`src/rtl/clock_divider_pkg.sv`:
```
// Shared constants for the clock divider: synchroniser depth, legal divide
// exponents and the counter width derived from the exponent.
package clock_divider_pkg;

   localparam int SYNC_STAGES  = 2;
   localparam int P_FACTOR_MIN = 1;
   localparam int P_FACTOR_MAX = 30;

   function automatic int cnt_width(input int p);
      return p + 1;
   endfunction

endpackage

```
`src/rtl/clock_divider_reset_sync.sv`:
```
// Active-low reset synchroniser: asserts asynchronously, releases after
// STAGES rising edges of clk_in.
module clock_divider_reset_sync
   import clock_divider_pkg::*;
#(
   parameter int STAGES = SYNC_STAGES
) (
   input  logic clk_in,
   input  logic rst_async_n,
   output logic rst_sync_n
);

   logic [STAGES-1:0] sync_q;
   logic [STAGES-1:0] sync_d;

   always_comb begin
      sync_d = {sync_q[STAGES-2:0], 1'b1};
   end

   always_ff @(posedge clk_in or negedge rst_async_n) begin
      if (!rst_async_n) begin
         sync_q <= '0;
      end else begin
         sync_q <= sync_d;
      end
   end

   assign rst_sync_n = sync_q[STAGES-1];

endmodule

```
`src/rtl/clock_divider.sv`:
```
// Divides clk_in by 2^(p_factor+1) with 50 % duty; clk_out is the MSB of a
// free-running up-counter, so it comes straight from a flop.
module clock_divider
   import clock_divider_pkg::*;
#(
   parameter int p_factor = 2
) (
   input  logic clk_in,
   input  logic rst,
   output logic clk_out
);

   localparam int CNT_W = cnt_width(p_factor);

   if (p_factor < P_FACTOR_MIN || p_factor > P_FACTOR_MAX) begin : g_bad_param
      $error("clock_divider: p_factor must be within 1..30");
   end

   logic             rst_sync_n;
   logic [CNT_W-1:0] count_q;
   logic [CNT_W-1:0] count_d;
   logic             running_q;
   logic             running_d;

   clock_divider_reset_sync #(
      .STAGES(SYNC_STAGES)
   ) u_reset_sync (
      .clk_in      (clk_in),
      .rst_async_n (rst),
      .rst_sync_n  (rst_sync_n)
   );

   // The first step after release jumps by the synchroniser depth, so the low
   // phase measured from the rst release cycle is exactly 2^p_factor cycles.
   always_comb begin
      running_d = 1'b1;
      if (running_q) begin
         count_d = count_q + CNT_W'(1);
      end else begin
         count_d = CNT_W'(SYNC_STAGES);
      end
   end

   always_ff @(posedge clk_in or negedge rst_sync_n) begin
      if (!rst_sync_n) begin
         count_q   <= '0;
         running_q <= 1'b0;
      end else begin
         count_q   <= count_d;
         running_q <= running_d;
      end
   end

   assign clk_out = count_q[CNT_W-1];

endmodule

```
`config.mk`:
```
export PLATFORM = asap7
export DESIGN_NAME = clock_divider
export DESIGN_NICKNAME = d
export VERILOG_FILES = /design/src/rtl/clock_divider_pkg.sv /design/src/rtl/clock_divider_reset_sync.sv /design/src/rtl/clock_divider.sv
export SDC_FILE = /design/constraint.sdc
export NUM_CORES = 1
export LEC_CHECK = 0
export ABC_AREA = 1
export BUFFER_PORTS_ARGS = -buffer_cell BUFx2_ASAP7_75t_R
export CAP_MARGIN = 0
export CORE_AREA = 1 1 5.1 5.3
export CORNER = WC
export CTS_BUF_LIST = BUFx8_ASAP7_75t_R
export CTS_CLUSTER_SIZE = 16
export DETAILED_ROUTE_END_ITERATION = 16
export DIE_AREA = 0 0 6.1 6.3
export GPL_ROUTABILITY_DRIVEN = 1
export PLACE_DENSITY = 0.37
export RECOVER_POWER = 25
export SYNTH_ARGS = -nofsm -noshare
export SYNTH_HDL_FRONTEND = slang
export SYNTH_SLANG_ARGS = --single-unit
```
`constraint.sdc`:
```
# times in ps, capacitances in fF
create_clock -name clk_in -period 281 [get_ports clk_in]
set_input_delay 14.05 -clock clk_in [delete_from_list [all_inputs] [get_ports clk_in]]
set_output_delay 14.05 -clock clk_in [all_outputs]
set_load 1 [all_outputs]
```
`asap7_excerpts/config.mk`:
```
# From asap7/config.mk (excerpt)
# The design's config.mk overrides what is set with ?=.
export DONT_USE_CELLS          = *x1p*_ASAP7* *xp*_ASAP7*
export DONT_USE_CELLS          += SDF* ICG*
export PLACE_DENSITY ?= 0.60
export MIN_ROUTING_LAYER       ?= M2
export MIN_CLK_ROUTING_LAYER   ?= M4
export MAX_ROUTING_LAYER       ?= M7
```
`asap7_excerpts/tech.lef`:
```
# From asap7/lef/asap7_tech_1x_201209.lef (excerpt)
LAYER M1
  TYPE ROUTING ;
  DIRECTION VERTICAL ;
  PITCH 0.036 ;
  WIDTH 0.018 ;
END M1
LAYER M2
  TYPE ROUTING ;
  DIRECTION HORIZONTAL ;
  WIDTH 0.018 ;
  PITCH 0.045 0.036 ;
END M2
LAYER M3
  TYPE ROUTING ;
  DIRECTION VERTICAL ;
  PITCH 0.036 ;
  WIDTH 0.018 ;
END M3
LAYER M4
  TYPE ROUTING ;
  DIRECTION HORIZONTAL ;
  PITCH 0.048 ;
  WIDTH 0.024 ;
END M4
LAYER M5
  TYPE ROUTING ;
  DIRECTION VERTICAL ;
  PITCH 0.048 ;
  WIDTH 0.024 ;
END M5
LAYER M6
  TYPE ROUTING ;
  DIRECTION HORIZONTAL ;
  PITCH 0.064 ;
  WIDTH 0.032 ;
END M6
LAYER M7
  TYPE ROUTING ;
  DIRECTION VERTICAL ;
  PITCH 0.064 ;
  WIDTH 0.032 ;
  TYPE ROUTING ;
  DIRECTION VERTICAL ;
END M7
# From asap7/lef/asap7sc7p5t_28_R_1x_220121a.lef (excerpt)
SITE asap7sc7p5t
  CLASS CORE ;
  SIZE 0.054 BY 0.270 ;
END asap7sc7p5t
```
`asap7_excerpts/setRC.tcl`:
```
# From asap7/setRC.tcl (excerpt)
# Resistance in kohm and capacitance in fF, per um of wire. Final timing uses extracted values instead.
set_layer_rc -layer M2 -resistance 4.62311E-02 -capacitance 1.84542E-01
set_layer_rc -layer M3 -resistance 3.63251E-02 -capacitance 1.53955E-01
set_layer_rc -layer M4 -resistance 2.03083E-02 -capacitance 1.89434E-01
set_layer_rc -layer M5 -resistance 1.93005E-02 -capacitance 1.71593E-01
set_layer_rc -layer M6 -resistance 1.18619E-02 -capacitance 1.76146E-01
set_layer_rc -layer M7 -resistance 1.25311E-02 -capacitance 1.47030E-01
set_wire_rc -signal -resistance 3.23151E-02 -capacitance 1.73323E-01
set_wire_rc -clock -resistance 5.13971E-02 -capacitance 1.44549E-01
```
`asap7_excerpts/cells.lib`:
```
/* Parts of the Liberty data used for synthesis and timing (excerpt, values as in the source).
   Cells: for some kinds of gate, the type with the most instances after synthesis of the first run.
   Some cells of the worst setup path after layout of the first run are included. Delay tables are
   given for some arcs of that path. All files have the units and conditions of the first.
   Everything else is left out. */
/* asap7/lib/NLDM/asap7sc7p5t_INVBUF_RVT_SS_nldm_220122.lib.gz */
library (asap7sc7p5t_INVBUF_RVT_SS_nldm_211120) {
  delay_model : table_lookup;
  capacitive_load_unit (1,ff);
  leakage_power_unit : "1pW";
  time_unit : "1ps";
  voltage_unit : "1V";
  input_threshold_pct_fall : 50;
  input_threshold_pct_rise : 50;
  nom_temperature : 100;
  nom_voltage : 0.63;
  output_threshold_pct_fall : 50;
  output_threshold_pct_rise : 50;
  slew_lower_threshold_pct_fall : 10;
  slew_lower_threshold_pct_rise : 10;
  slew_upper_threshold_pct_fall : 90;
  slew_upper_threshold_pct_rise : 90;
  operating_conditions (PVT_0P63V_100C) {
    process : 1;
    temperature : 100;
    voltage : 0.63;
  }
  lu_table_template (delay_template_7x7_x1) {
    variable_1 : input_net_transition;
    variable_2 : total_output_net_capacitance;
  }
  cell (INVx1_ASAP7_75t_R) {
    area : 0.04374;
    leakage_power () {
      value : 707.158;
    }
    pin (Y) {
      direction : output;
      function : "!A";
      max_capacitance : 46.08;
    }
    pin (A) {
      direction : input;
      capacitance : 0.578766;
    }
  }
  cell (INVx3_ASAP7_75t_R) {
    area : 0.0729;
    pin (Y) {
      direction : output;
      function : "!A";
      max_capacitance : 92.16;
      timing () {
        related_pin : "A";
        timing_sense : negative_unate;
        timing_type : combinational;
        cell_rise (delay_template_7x7_x1) {
          index_1 ("5, 10, 20, 40, 80, 160, 320");
          index_2 ("1.44, 2.88, 5.76, 11.52, 23.04, 46.08, 92.16");
          values ( \
            "7.89883, 11.0951, 17.2875, 29.6614, 54.2702, 103.538, 201.881", \
            "9.6285, 12.7958, 19.0848, 31.4124, 56.0521, 105.197, 203.59", \
            "12.6526, 16.4988, 22.6516, 35.0887, 59.7013, 108.839, 207.188", \
            "16.6741, 22.0196, 30.0672, 42.6919, 67.225, 116.441, 214.339", \
            "21.7425, 29.1648, 40.5314, 56.9898, 82.3563, 130.745, 229.26", \
            "28.1855, 38.4913, 54.226, 77.2966, 110.864, 160.448, 259.1", \
            "36.462, 50.1739, 71.7124, 103.946, 150.707, 218.588, 320.473" \
          );
        }
      }
    }
    pin (A) {
      direction : input;
      capacitance : 1.64217;
    }
  }
}
/* asap7/lib/NLDM/asap7sc7p5t_OA_RVT_SS_nldm_211120.lib.gz */
library (asap7sc7p5t_OA_RVT_SS_nldm_211120) {
  cell (OAI21x1_ASAP7_75t_R) {
    area : 0.11664;
    leakage_power () {
      value : 1909.21;
    }
    pin (Y) {
      direction : output;
      function : "(!A1 * !A2) + (!B)";
      max_capacitance : 46.08;
    }
    pin (A1) {
      direction : input;
      capacitance : 1.02824;
    }
    pin (A2) {
      direction : input;
      capacitance : 0.874367;
    }
    pin (B) {
      direction : input;
      capacitance : 1.16756;
    }
  }
}
/* asap7/lib/NLDM/asap7sc7p5t_SEQ_RVT_SS_nldm_220123.lib */
library (asap7sc7p5t_SEQ_RVT_SS_nldm_220123) {
  lu_table_template (delay_template_7x7) {
    variable_1 : input_net_transition;
    variable_2 : total_output_net_capacitance;
  }
  cell (DFFASRHQNx1_ASAP7_75t_R) {
    area : 0.37908;
    leakage_power () {
      value : 4004.39;
    }
    pin (QN) {
      direction : output;
      function : "IQN";
      max_capacitance : 46.08;
      timing () {
        related_pin : "CLK";
        timing_sense : non_unate;
        timing_type : rising_edge;
        cell_fall (delay_template_7x7) {
          index_1 ("5, 10, 20, 40, 80, 160, 320");
          index_2 ("0.72, 1.44, 2.88, 5.76, 11.52, 23.04, 46.08");
          values ( \
            "80.3453, 89.6984, 103.894, 124.444, 157.11, 215.258, 327.35", \
            "82.1774, 91.5516, 105.75, 126.286, 158.988, 217.08, 329.112", \
            "85.879, 95.2297, 109.433, 129.978, 162.66, 220.817, 332.963", \
            "92.7843, 102.134, 116.347, 136.878, 169.595, 227.733, 339.94", \
            "103.8, 113.186, 127.4, 147.952, 180.674, 238.76, 350.848", \
            "119.48, 128.851, 143.06, 163.615, 196.357, 254.443, 366.515", \
            "141.763, 151.05, 165.217, 185.76, 218.484, 276.574, 388.898" \
          );
        }
      }
    }
    pin (CLK) {
      direction : input;
      capacitance : 0.433982;
    }
    pin (D) {
      direction : input;
      capacitance : 0.527811;
    }
    pin (RESETN) {
      direction : input;
      capacitance : 0.704025;
    }
    pin (SETN) {
      direction : input;
      capacitance : 1.02641;
    }
    ff (IQN,IQNN) {
      clear : "!SETN";
      clocked_on : "CLK";
      next_state : "!D";
      preset : "!RESETN";
    }
  }
}
```
# ---- Word level (Yosys, flattened, before mapping)
# Cells that the tools add are included.
dict set report word_totals {
  regBits 6
  inputBits 2
  out_inout_bits 1
}
dict set report classes {
  mux 1
  add_sub_neg 1
}
# operator n
set ops {}
lappend ops {{3-bit by 1-bit adder with 3-bit output, second input constant} 1}
lappend ops {{3-bit two-way mux} 1}

# ---- Longest topological paths before layout
# Gate-level depths: netlist of the first run.
dict set report logic_depth {
  word_depth 2
  mapped_depth 3
  ltp_nobuf 3
}

# ---- By module
# From an unflattened synthesis of the first run, not the netlist that was laid out.
dict set report unflattened {
  hier_cells 19
  area_unflattened_um2 3.383
}
# mod instances area_per_inst_um2 cells_per_inst seq_area_each_um2
set by_module_without_submodules {}
lappend by_module_without_submodules {clock_divider 1 2.435 14 1.516}
lappend by_module_without_submodules {clock_divider_reset_sync 1 0.948 5 0.758}

# ---- Worst setup path after synthesis of the first run
# No wires, ideal clock.
dict set report synth_path {
  path_type {flip-flop to flip-flop}
  startpoint {register count_q[0]}
  endpoint {register count_q[1]}
  path_stages_with_launch 3
  slack_ps 70.5
  arrival_time_ps 173.1
  setup_ps 37.4
  t_required_ps 243.6
  period_less_slack_ps 210.5
  path_cell_list {DFFASRHQNx1 > AND2x2 > OAI21x1}
}
dict set report synth_between {
  elab_chain_cells 2
}
# item line
set synth_rtl {}
lappend synth_rtl {{from (decl)} clock_divider.sv:20} ;# logic [CNT_W-1:0] count_q;
lappend synth_rtl {{from (signal assigned)} clock_divider.sv:49} ;# count_q <= count_d;
lappend synth_rtl {{3-bit by 1-bit adder with 3-bit output} clock_divider.sv:38} ;# count_d = count_q + CNT_W'(1);
lappend synth_rtl {{3-bit two-way mux} clock_divider.sv:37} ;# if (running_q) begin
lappend synth_rtl {{via count_d[1]} clock_divider.sv:21} ;# logic [CNT_W-1:0] count_d;
# The timed path passes the listed nets, and every way through them passes these cells.

# ---- Final worst setup path of the first run
dict set report layout_path {
  startpoint {register count_q[2]}
  endpoint {output clk_out}
}
# item line
set layout_rtl {}
lappend layout_rtl {{to (decl)} clock_divider.sv:10} ;# output logic clk_out
# No word-level cell between the ends.

# ---- Use of the excerpt's cells after synthesis of the first run
# cell_type n area_um2
set synth_cells_by_type {}
lappend synth_cells_by_type {DFFASRHQNx1 6 2.274}
lappend synth_cells_by_type {INVx1 3 0.131}
lappend synth_cells_by_type {OAI21x1 2 0.233}
lappend synth_cells_by_type {INVx3 1 0.073}
lappend synth_cells_by_type {{other types (5)} 6 0.569}
lappend synth_cells_by_type {{all cells} 18 3.280}

# ---- Slew, load and delay along the final worst setup path of the first run
# Extracted parasitics: loads include the wires, and delays are computed at the effective capacitance, not at the whole load.
dict set report layout_launch {
  path_type {flip-flop to output port}
  launch_clk_at_ps 57.8
}
# cell_type arc edges input_wire_delay_ps in_slew_ps load_fF arc_delay_ps
set layout_path_arcs {}
lappend layout_path_arcs {DFFASRHQNx1 {CLK to QN} {rise to fall} 0.0 14.1 2.73 105.6}
lappend layout_path_arcs {INVx3 {A to Y} {fall to rise} 0.3 58.9 1.94 21.2}
lappend layout_path_arcs {BUFx2 {A to Y} {rise to rise} 0.2 25.5 1.14 30.6}
dict set report layout_path_end {
  arrival_time_ps 215.8
  t_required_ps 266.9
  slack_ps 51.1
}

==> results of run 1 <==
-- placed cells by master, fill, tap and decap left out --
cell         instances
INVx3                1
DFFASRHQNx1          6
AND2x2               2
TIEHIx1              8
NOR2x2               1
NAND2x1              1
INVx1                3
BUFx2                5
OAI21x1              2
AOI21x1              1
BUFx8                3
-- cell type report --
class	instances	area share
multi-input combinational	7	0.1417
clock buffer	3	0.09809
inverter	4	0.03815
timing repair buffer	5	0.06812
sequential	6	0.4251
tap	30	0.1635
tie	8	0.06540
-- registers in the layout, summed over array words and instances (netlist names) --
name                 count
running_q                1
u_reset_sync.sync_q      2
count_q                  3
-- through the flow --
stage | cells | utilization | worst slack, ps
4_1_cts | 63 | 0.3262 | 50.14
2_1_floorplan | 25 | - | 70.51
5_1_grt | 63 | 0.3262 | 46.54
3_3_place_gp | 57 | 0.2809 | 66.35
3_5_place_dp | 57 | 0.2809 | 65.31
6_report | 63 | 0.3262 | 51.13
-- cell usage after synthesis --
cell	n
AND2x2	2
AOI21x1	1
DFFASRHQNx1	6
INVx1	3
INVx3	1
NAND2x1	1
NOR2x2	1
OAI21x1	2
TIEHIx1	1
-- power by group --
| group | total [W] | switching, W | internal, W |
|---|---|---|---|
| logic | 0.00000431 | 0.00000232 | 0.00000197 |
| registers | 0.0000183 | 0.00000130 | 0.0000170 |
| clock network | 0.0000359 | 0.00000772 | 0.0000282 |
-- layer usage --
layer / global-route usage / vias to the layer above / wire [um]
M7: 0 / - / 0
M6: 0 / 0 / 0
M5: 0.01850 / 2 / 3
M4: 0.01720 / 9 / 3
M3: 0.02929 / 10 / 20
M2: 0.02694 / 100 / 12
M1: - / 74 / -
-- logic make-up (layout without fill, tap and decap cells) --
logic type | count (synthesis) | count (layout) | share of synthesized area
AOI/OAI and AO/OA | 3 | 3 | 0.1067
other | 1 | 8 | 0.01333
DFF | 6 | 6 | 0.6933
and+or+nand+nor | 4 | 4 | 0.1244
buffers and inverters | 4 | 12 | 0.06222
-- worst paths after layout --
kind | from | end | slack, ps | cells past startpoint
setup reg to reg | count_q[0] | count_q[1] | 66 | 2
hold reg to reg | u_reset_sync.sync_q[0] | u_reset_sync.sync_q[1] | 71 | 1
setup / recovery | count_q[2] | clk_out | 51 | 2
hold / removal | rst | u_reset_sync.sync_q[0] | 13 | 4
min in group clk_in | u_reset_sync.sync_q[0] | u_reset_sync.sync_q[1] | 71 | 1
max in group asynchronous | u_reset_sync.sync_q[1] | count_q[0] | 190 | 1
-- worst max-delay path: cells and delay by family, from the launching register on --
kind	cells	cell delay, ps
buffers and inverters	2	52
flip-flops	1	106
==> results list, run 1 <==
* #FFs+latches synth: 6
- Dividing total power by cell area gives a power density of ~11000 nW/um2.
- Measured slew at the worst slew-check pin: between 70 and 80 ps
- Sum of negative setup slack: 0 ps
* Die extent in x: roughly 6.1 um
* Clock slew at reported path FFs: about 14 ps
- Of the post-synthesis cell area, the dominant cell type holds 0.6933.
- Counting the fill cells in the layout gives 89.
- STA puts the critical path data required time at roughly 270 ps.
* Largest fanout on the critical path: 2
- The worst hold path belongs to the class in -> async.
* Largest net degree at the start of global routing: 5
- Summing all multi-input logic gate instances after layout gives around 0.76 um2.
- DRT antenna net count: 0
- Highest cell delay on the worst timing path: approximately 110 ps
- Total cell area at the placement stage: roughly 4.6 um2
- The first routing iteration left 0 violations.
* H-tree depth: 1
- Skew-Pair Late Insertion Delay: between 50 and 60 ps
- Global-route wire length before repair: 75 um
- The flow ran to the end, and the final reports show no timing, DRC or antenna violations.
- Share of post-route cells with drive strength above 1: 0.3636
- Setup violations remaining at the end of the flow were counted as 0.
- Synthesis produced 18 cells.
* Period minus WS final: about 230 ps
- Clock tree root driver cell: BUFx8
- Worst clock skew: slightly above 0.5 ps
- For this run, the number of Yosys warnings is 1.
* Smallest hold slack: 12.66 ps
- For this block, the routed nets add up to 40 um of wire.
* Area added between synthesis and finish: 63.14%
- After detailed routing, the average wire length per cell comes to 0.6349 um.
* Buffers added on ports: 2
* Post-route cell area: 5.351 um2
- Mapped Area: approximately 3.3 um2
- Remaining global-route overflow: 0
- Clock sink count: 6
- The max-slew violation count was 0.
- Number of unique standard cell types used by synthesis: 9
* Final net count: 37
* Number of primary I/O pins: 3
- For this run, the register share of the synthesized area comes to 0.6933.
- Area leader, netlist: DFFASRHQNx1
- STA classifies the critical path endpoint as an output pin.
- In the routed design, unresolved DRC markers number 0.
* Static Leak: 41.89 nW
- The slowest stage of the critical path belongs to the cell DFFASRHQNx1.
- FF/Latch Area: ~2.3 um2
* Detailed-placement wirelength estimate: about 31 um
- Total design power: approximately 0.000058 W
- STA classifies the critical path startpoint as a flip-flop.
- Headroom to the max-slew limit came out at 0.7535.
- Avg Vias per Cell: approximately 3.1
* Ranking of synthesized cells by area: DFFASRHQNx1, OAI21x1, AND2x2, NOR2x2, INVx1
* Total iterations of the first detailed-routing run: 1
- The clock passes through at most 2 buffers.
- The die covers 38.43 um2.
* Core Area: ~16 um2
* Number of rows created at floorplan: 15
* N_diodes: 0
- Clock buffers created by TritonCTS: 3
- In the finished design, the share of the clock period the worst path needs comes to 0.8180.
- CTS Hold Buffers Added: 3
- Count of vias placed by the detailed router: about 200
- Static timing analysis puts the maximum clock frequency at between 4000 and 5000 MHz.
- Synthesized area divided by synthesized cell count: 0.1822 um2
- Worst Path Arrival: between 200 and 250 ps
- Count of max-cap constraint violations: 0
- Crit Path Class: reg -> out
- In the global route stage, overall resource usage came out at 0.01812.
- Traced cell by cell, the critical path runs through INVx3, BUFx2.
- The initial utilization of the core area, before any placement, comes to 0.2000.
- Peak supply drop: roughly 0.0016 V
- Setup repair after global routing missed its margin: false
* Final count of hold timing violations: 0
* Chip height: 6.300 um
* CTS tree: done
* GP Congestion: around 0.47
- The number of global-route vias before repair was between 200 and 250.
- Post-CTS timing repair inserted 0 buffers for setup.
- Gates resized during post-CTS repair numbered 0.
Note: power is estimated with default switching activity, not from simulation.
==> run 2, diff against run 1 <==
==> constraint.sdc (replaced) <==
# times in ps, capacitances in fF
create_clock -name clk_in -period 220 [get_ports clk_in]
set_input_delay 11 -clock clk_in [delete_from_list [all_inputs] [get_ports clk_in]]
set_output_delay 11 -clock clk_in [all_outputs]
set_load 1 [all_outputs]
==> run 2 against run 1 <==
Clock power increased by 27%. Global-route usage increased by 0.12 points. Flip-flop and latch count unchanged. Core utilization increased by 1.1 points. Critical endpoint unchanged. Largest cell class unchanged.
==> results list, run 2 (synthesis results as in run 1) <==
* Total cell area at the placement stage: 4.607 um2 (unchanged)
* Residual DRC count: 0 (unchanged)
- Number of primary I/O pins: 3 (unchanged)
* Post-route cell area: 5.526 um2 (+3.3%)
* Period minus WS final: ~220 ps
- The number of hold-slack violations in the final timing report was 0 (unchanged).
- The number of H-tree levels came to 1 (unchanged).
* Register bank with the most flops: count_q
- Detailed Route Iter0 Violations: 0 (unchanged)
- The floorplan die width is 6.100 um (unchanged).
* Worst clock skew: 0.6123 ps (+0.1006 ps)
- The number of detailed-routing iterations run before antenna repair is 1 (unchanged).
- The worst setup path is launched from a flip-flop.
- Static timing analysis puts the maximum clock frequency at 4619 MHz.
- The fill cell instance count of the final layout is 88 (-1.1%).
- Leaving out fill and tap cells, the most frequent cell in the layout is TIEHIx1.
* Static Leak: 46.25 nW (+10%)
- Reg power frac: 0.308 (-0.004)
* Skew-Pair Late Insertion Delay: 58 ps (about the same)
* DRT antenna net count: 0 (unchanged)
- Total power divided by cell area: 13670 nW/um2 (+25%)
- The setup slack of the most critical reg-to-reg path came to 6 ps (-61 ps).
- Crit path max-delay cell type: DFFASRHQNx1
* Highest cell delay on the worst timing path: 102 ps (-3 ps)
- Number of rows created at floorplan: 15 (unchanged)
- Internal power: 0.00006099 W (+30%)
- The buffer and inverter count on the worst path came to 2 (unchanged).
- Post-route setup slack: 3.525 ps (-47.61 ps)
- Buffer depth of the longest clock path: 2 (unchanged)
* Share of total power in combinational logic: 0.088 (+0.014)
* Commonest non-fill, non-tap cells in the layout: TIEHIx1, DFFASRHQNx1, BUFx2, INVx1, BUFx8
- The post-DP HPWL came to 31.30 um (unchanged).
* Number of global-route vias before repair: 215 (+4.4%)
- The data required time of the critical path is 209 ps (-58 ps).
- The worst setup slack after placement was 4.314 ps (-61.00 ps).
* N_diodes: 0 (unchanged)
- The largest vdd supply drop is 0.002084 V (+28%).
- Worst Path Arrival: 205 ps (-10 ps)
- The routed length on M4 came to 4 um (+33%).
- The critical path is of the reg -> out type.
- The worst setup path is captured at an output pin.
- The average wire per cell in the routed design was 0.6308 um (-0.65%).
* CTS tree: done
- Share of post-route cells with drive strength above 1: 0.4000 (+0.03636)
- Chip height: 6.300 um (unchanged)
- Setup repair after global routing could not meet its margin everywhere.
- Initial cell density of the core: 0.2000 (unchanged)
* Worst min-delay path category: in -> async
- The headroom to the max-slew limit is 0.7539 (about the same).
- Cell class contributing the biggest share of worst-path delay: flip-flops
* Count of max-cap constraint violations: 0 (unchanged)
- M2 Routed Length: 13 um (+8.3%)
- The aggregate global-route resource usage is 0.01928 (+0.001157).
* Remaining global-route overflow: 0 (unchanged)
- The CTS clock-pin slew for the worst setup and hold paths was 14 ps (about the same).
* GP Congestion: 0.4736 (unchanged)
* Run status: finished clean
- The number of vias per cell after detailed routing was 3.138 (+1.4%).
- Registers with the most flip-flops: count_q (3), u_reset_sync.sync_q (2), running_q (1)
- The global-route wire length before repair came to 80 um (+6.7%).
- The maximum number of pins on one net before global-route repair is 5 (unchanged).
- The overall via count from detail_route is 204 (+4.6%).
* Sum of negative setup slack: 0 ps (unchanged)
- Largest fanout on the critical path: 2 (unchanged)
* Post-Route Utilization: 0.3369 (+0.01067)
- Walking the worst path, the cells encountered are INVx3, BUFx3.
* Clock buffers created by TritonCTS: 3 (unchanged)
- Max FFs per register: 3 (unchanged)
* M3 Routed Length: 20 um (unchanged)
- Of the available clock period, the critical path in the final layout requires 0.9840.
* Switching share of total power: 0.1918 (-0.001956)
- Clock tree root driver cell: BUFx8
- Measured slew at the worst slew-check pin: 78.76 ps (-0.1226 ps)
* Core Area: 16.40 um2 (unchanged)
- The setup-violating endpoint count in the final report was 0 (unchanged).
- Max-slew violations: 0 (unchanged)
- The part of the total power dissipated in the clock network came to 0.604 (-0.010).
- The count of input and output buffers was 2 (unchanged).
- The overall die area is 38.43 um2 (unchanged).
- Compared with the post-synthesis result, the final layout area differs by 68.47%.
- Final net count: 39 (+5.4%)
- Clock sink count: 6 (unchanged)
* Net switching power of the design: 0.00001449 W (+28%)
- Routed wire length: 41 um (+2.5%)
==> run 2: cell count changes in the layout (fill, tap and decap cells not counted), sizes merged <==
cell / previous run / this run
BUF: 8 / 10
==> run 2: power groups by stage <==
stage / Combinational [W] / Clock [W] / Sequential, W
floorplan: 0.00000382 / 0 / 0.0000235
global placement: 0.00000478 / 0 / 0.0000236
global route: 0.00000713 / 0.0000473 / 0.0000234
finish: 0.00000661 / 0.0000456 / 0.0000233
detailed placement: 0.00000483 / 0 / 0.0000236
CTS: 0.00000650 / 0.0000461 / 0.0000233
==> run 2: final cells by class <==
type / instances / area (um2) / area share
sequential: 6 / 2.274 / 0.4116
tap: 30 / 0.8748 / 0.1583
multi-input combinational: 7 / 0.7582 / 0.1372
timing repair buffer: 7 / 0.5395 / 0.09763
clock buffer: 3 / 0.5249 / 0.09499
tie: 8 / 0.3499 / 0.06332
inverter: 4 / 0.2041 / 0.03694
==> run 2: final timing paths <==
check	from	end	cells after the start
setup / recovery	count_q[2]	clk_out	2
hold / removal	rst	u_reset_sync.sync_q[0]	4
setup reg to reg	count_q[0]	count_q[1]	2
hold reg to reg	u_reset_sync.sync_q[0]	u_reset_sync.sync_q[1]	1
max in group asynchronous	u_reset_sync.sync_q[1]	count_q[0]	1
min in group clk_in	u_reset_sync.sync_q[0]	u_reset_sync.sync_q[1]	1
==> run 2: through the flow <==
step / hold WS, ps / cells / power (W)
global placement: 3.235 / 57 / 0.00002839
detailed placement: 3.656 / 57 / 0.00002845
global route: 14.50 / 65 / 0.00007779
floorplan: -17.25 / 25 / 0.00002733
CTS: 9.381 / 65 / 0.00007586
finish: 9.610 / 65 / 0.00007552
==> run 2: layer usage <==
layer / part of all wire / track usage / up-vias
M5: 0.073 / 0.01850 / 2
M2: 0.32 / 0.02902 / 105
M6: 0 / 0 / 0
M1: - / - / 78
M3: 0.49 / 0.03255 / 10
M4: 0.098 / 0.01720 / 9
M7: 0 / 0 / -
==> run 2: worst min-delay path, delay by kind of cell <==
| kind | cells | cell delay, ps |
|---|---|---|
| buffers and inverters | 4 | 90 |
==> run 2: repair_timing <==
item                                    in CTS  in global routing
setup buffers                                2                  0
hold endpoints to repair                     2                  0
hold buffers                                 3                  0
gates resized for setup                      0                  1
endpoints found under the setup margin       1                  2
==> run 3, diff against run 2 <==
--- a/config.mk
+++ b/config.mk
@@ -15,6 +15,7 @@
 export DETAILED_ROUTE_END_ITERATION = 16
 export DIE_AREA = 0 0 6.1 6.3
 export GPL_ROUTABILITY_DRIVEN = 1
+export MAX_ROUTING_LAYER = M5
 export PLACE_DENSITY = 0.37
 export RECOVER_POWER = 25
 export SYNTH_ARGS = -nofsm -noshare
==> run 3 against run 2 <==
Non-clock buffer count did not move. Fmax rose by 0.62%. Power fell by 0.86%. Clock power fell by 1%. Via count fell by 3.4%. Design area did not move. Core utilization did not move. Critical path type is now reg -> reg.
==> results list, run 3 (synthesis results as in run 1) <==
- Nature of the critical path startpoint: flip-flop
* Skew-Pair Late Insertion Delay: 57 ps (about the same)
- The worst hold path belongs to the class in -> async.
- Launch point of the worst path: count_q[0]
* Non-filler cells in the finished layout: 65 (unchanged)
- The sum of overflow across all layers after global routing is 0 (unchanged).
- Routed wire length: 37 um (-9.8%)
* Sum of negative setup slack: 0 ps (unchanged)
* Clock tree root driver cell: BUFx8
- Count of max-cap constraint violations: 0 (unchanged)
- Final count of hold timing violations: 0 (unchanged)
- Final setup viols: 0 (unchanged)
- Detailed Route Iter0 Violations: 5 (+5)
- The CTS clock-pin slew for the worst setup and hold paths came to 14 ps (about the same).
- The max-slew violation count was 0 (unchanged).
- Setup repair after global routing missed its margin: false
* Commonest non-fill, non-tap cells in the layout: TIEHIx1, DFFASRHQNx1, BUFx2, INVx1, BUFx8
* Initial cell density of the core: 0.2000 (unchanged)
- Final Cycle Share: 0.9780 (-0.006023)
* Worst Setup End Kind: flip-flop
- The fraction of final layout cells with drive strength greater than 1 came to 0.4000 (unchanged).
- The worst-case clock skew was 1.001 ps (+0.3891 ps).
* Minimum setup slack among reg-to-reg paths: 5 ps (about the same)
- Detailed-placement wirelength estimate: 32.60 um (+4.2%)
* Peak supply drop: 0.001603 V (-23%)
- The number of inserted diodes is 0 (unchanged).
* Area added between synthesis and finish: 68.47% (unchanged)
- The count of pins on the block boundary came to 3 (unchanged).
- The number of clock buffers inserted by TritonCTS came to 3 (unchanged).
* Buffers added on ports: 2 (unchanged)
* Clock sink count: 6 (unchanged)
- Core Area: 16.40 um2 (unchanged)
* Avg Vias per Cell: 3.031 (-3.4%)
- Final net count: 39 (unchanged)
- The total placed cells including tap cells was 57 (unchanged).
- Static Leak: 46.24 nW (about the same)
* Reg power frac: 0.310 (+0.002)
- The combinational cell fraction of total power came to 0.089 (about the same).
- The count of cells along the worst register-to-register path was 2 (unchanged).
- Number of filler instances in the final layout: 83 (-5.7%)
* Area of the multi-input gates: 0.7582 um2 (unchanged)
- The worst register-to-register path ends at count_q[1].
- Net switching power of the design: 0.00001384 W (-4.5%)
* Beginning of the worst register-to-register path: count_q[0]
- Slew headroom: 0.7522 (-0.001702)
- Largest fanout on the critical path: 4 (+2)
- CTS tree: done
- Die ar.: 38.43 um2 (unchanged)
- The height of the die came to 6.300 um (unchanged).
- The residual DRC count was 0 (unchanged).
- Registers with the most flip-flops: count_q (3), u_reset_sync.sync_q (2), running_q (1)
- The aggregate global-route resource usage is 0.02132 (+0.002040).
- Count of vias placed by the detailed router: 197 (-3.4%)
* Most common cell after layout, fill and taps aside: TIEHIx1
- Measured slew at the worst slew-check pin: 79.30 ps (+0.5446 ps)
- Internal power: 0.00006098 W (about the same)
* Period minus WS final: 215.2 ps (-1.325 ps)
* Total power divided by cell area: 13550 nW/um2 (-0.86%)
* Routed WL per cell: 0.5692 um (-9.8%)
- H-tree depth: 1 (unchanged)
- The part of the total power dissipated in the clock network is 0.601 (-0.003).
- Upper clock frequency limit: 4648 MHz (+0.62%)
* Switching share of total power: 0.1849 (-0.006969)
- Crit Path Class: reg -> reg
- Buffer depth of the longest clock path: 2 (unchanged)
- Run status: finished clean
- Number of rows created at floorplan: 15 (unchanged)
* GP Congestion: 0.4793 (+1.2%)
- Largest net degree at the start of global routing: 5 (unchanged)
- Die extent in x: 6.100 um (unchanged)
* Number of global-route vias before repair: 220 (+2.3%)
- The data required time of the critical path is 245 ps (+36 ps).
- The worst endpoint data arrival time was 240 ps (+34 ps).
- The area occupied by registers came to 2.274 um2 (unchanged).
- The flip-flop count of the largest register, all copies and words added came to 3 (unchanged).
- The number of detailed-routing iterations run before antenna repair is 2 (+1).
* DRT antenna net count: 0 (unchanged)
* Register bank with the most flops: count_q
- Global-route wire length before repair: 74 um (-7.5%)
-- run 3: cell counts in the layout (fill, tap and decap cells not counted) --
No cell type changed its count.
-- run 3: area by class of cell --
class	count	share of cell area
clock buffer	3	0.09499
multi-input combinational	7	0.1372
tie	8	0.06332
timing repair buffer	7	0.09763
sequential	6	0.4116
tap	30	0.1583
inverter	4	0.03694
-- run 3: critical path, cell delays in order (launching register included) --
cell and delay, ps:
DFFASRHQNx1 115, AND2x2 48, OAI21x1 18
-- run 3: how the worst max path moves through the flow --
stage               slack (ps)    endpoint  cells after the start
global route               0.9  count_q[2]                      4
global placement             4  count_q[1]                      2
floorplan                   10  count_q[1]                      2
detailed placement           2  count_q[1]                      2
finish                       5  count_q[1]                      2
CTS                          2  count_q[1]                      2
-- run 3: what timing repair did --
action                     CTS  global route
setup endpoints to repair    1             2
pin swaps                    0             1
gates cloned                 0             0
setup buffers                2             0
hold buffers                 3             0
gates resized for setup      0             1
hold endpoints to repair     2             0
-- run 3: metrics by stage --
step           setup slack (ps)  area (um2)  total power, W  hold WS [ps]  utilization
4_1_cts                   2.421       5.511      0.00007528         9.653       0.3360
3_5_place_dp              1.684       4.607      0.00002853         3.458       0.2809
3_3_place_gp              4.451       4.607      0.00002841         3.232       0.2809
5_1_grt                  0.9198       5.526      0.00007690         13.29       0.3369
2_1_floorplan             9.513       3.587      0.00002733        -17.25            -
6_report                  4.850       5.526      0.00007487         10.61       0.3369
-- run 3: metal layers --
| metal | vias up | global-route usage | wire length [um] |
|---|---|---|---|
| M7 | - | - | 0 |
| M6 | 0 | - | 0 |
| M4 | 6 | 0.006881 | 1 |
| M1 | 78 | - | - |
| M3 | 5 | 0.03417 | 21 |
| M2 | 108 | 0.02172 | 11 |
| M5 | 0 | 0.01741 | 2 |
-- run 3: power groups by stage --
stage                     combinational [W]  clock (W)  sequential (W)
after floorplan                  0.00000382          0       0.0000235
after global placement           0.00000482          0       0.0000236
after detailed placement         0.00000491          0       0.0000236
after CTS                        0.00000655  0.0000455       0.0000232
after global routing             0.00000710  0.0000465       0.0000233
final                            0.00000667  0.0000450       0.0000232
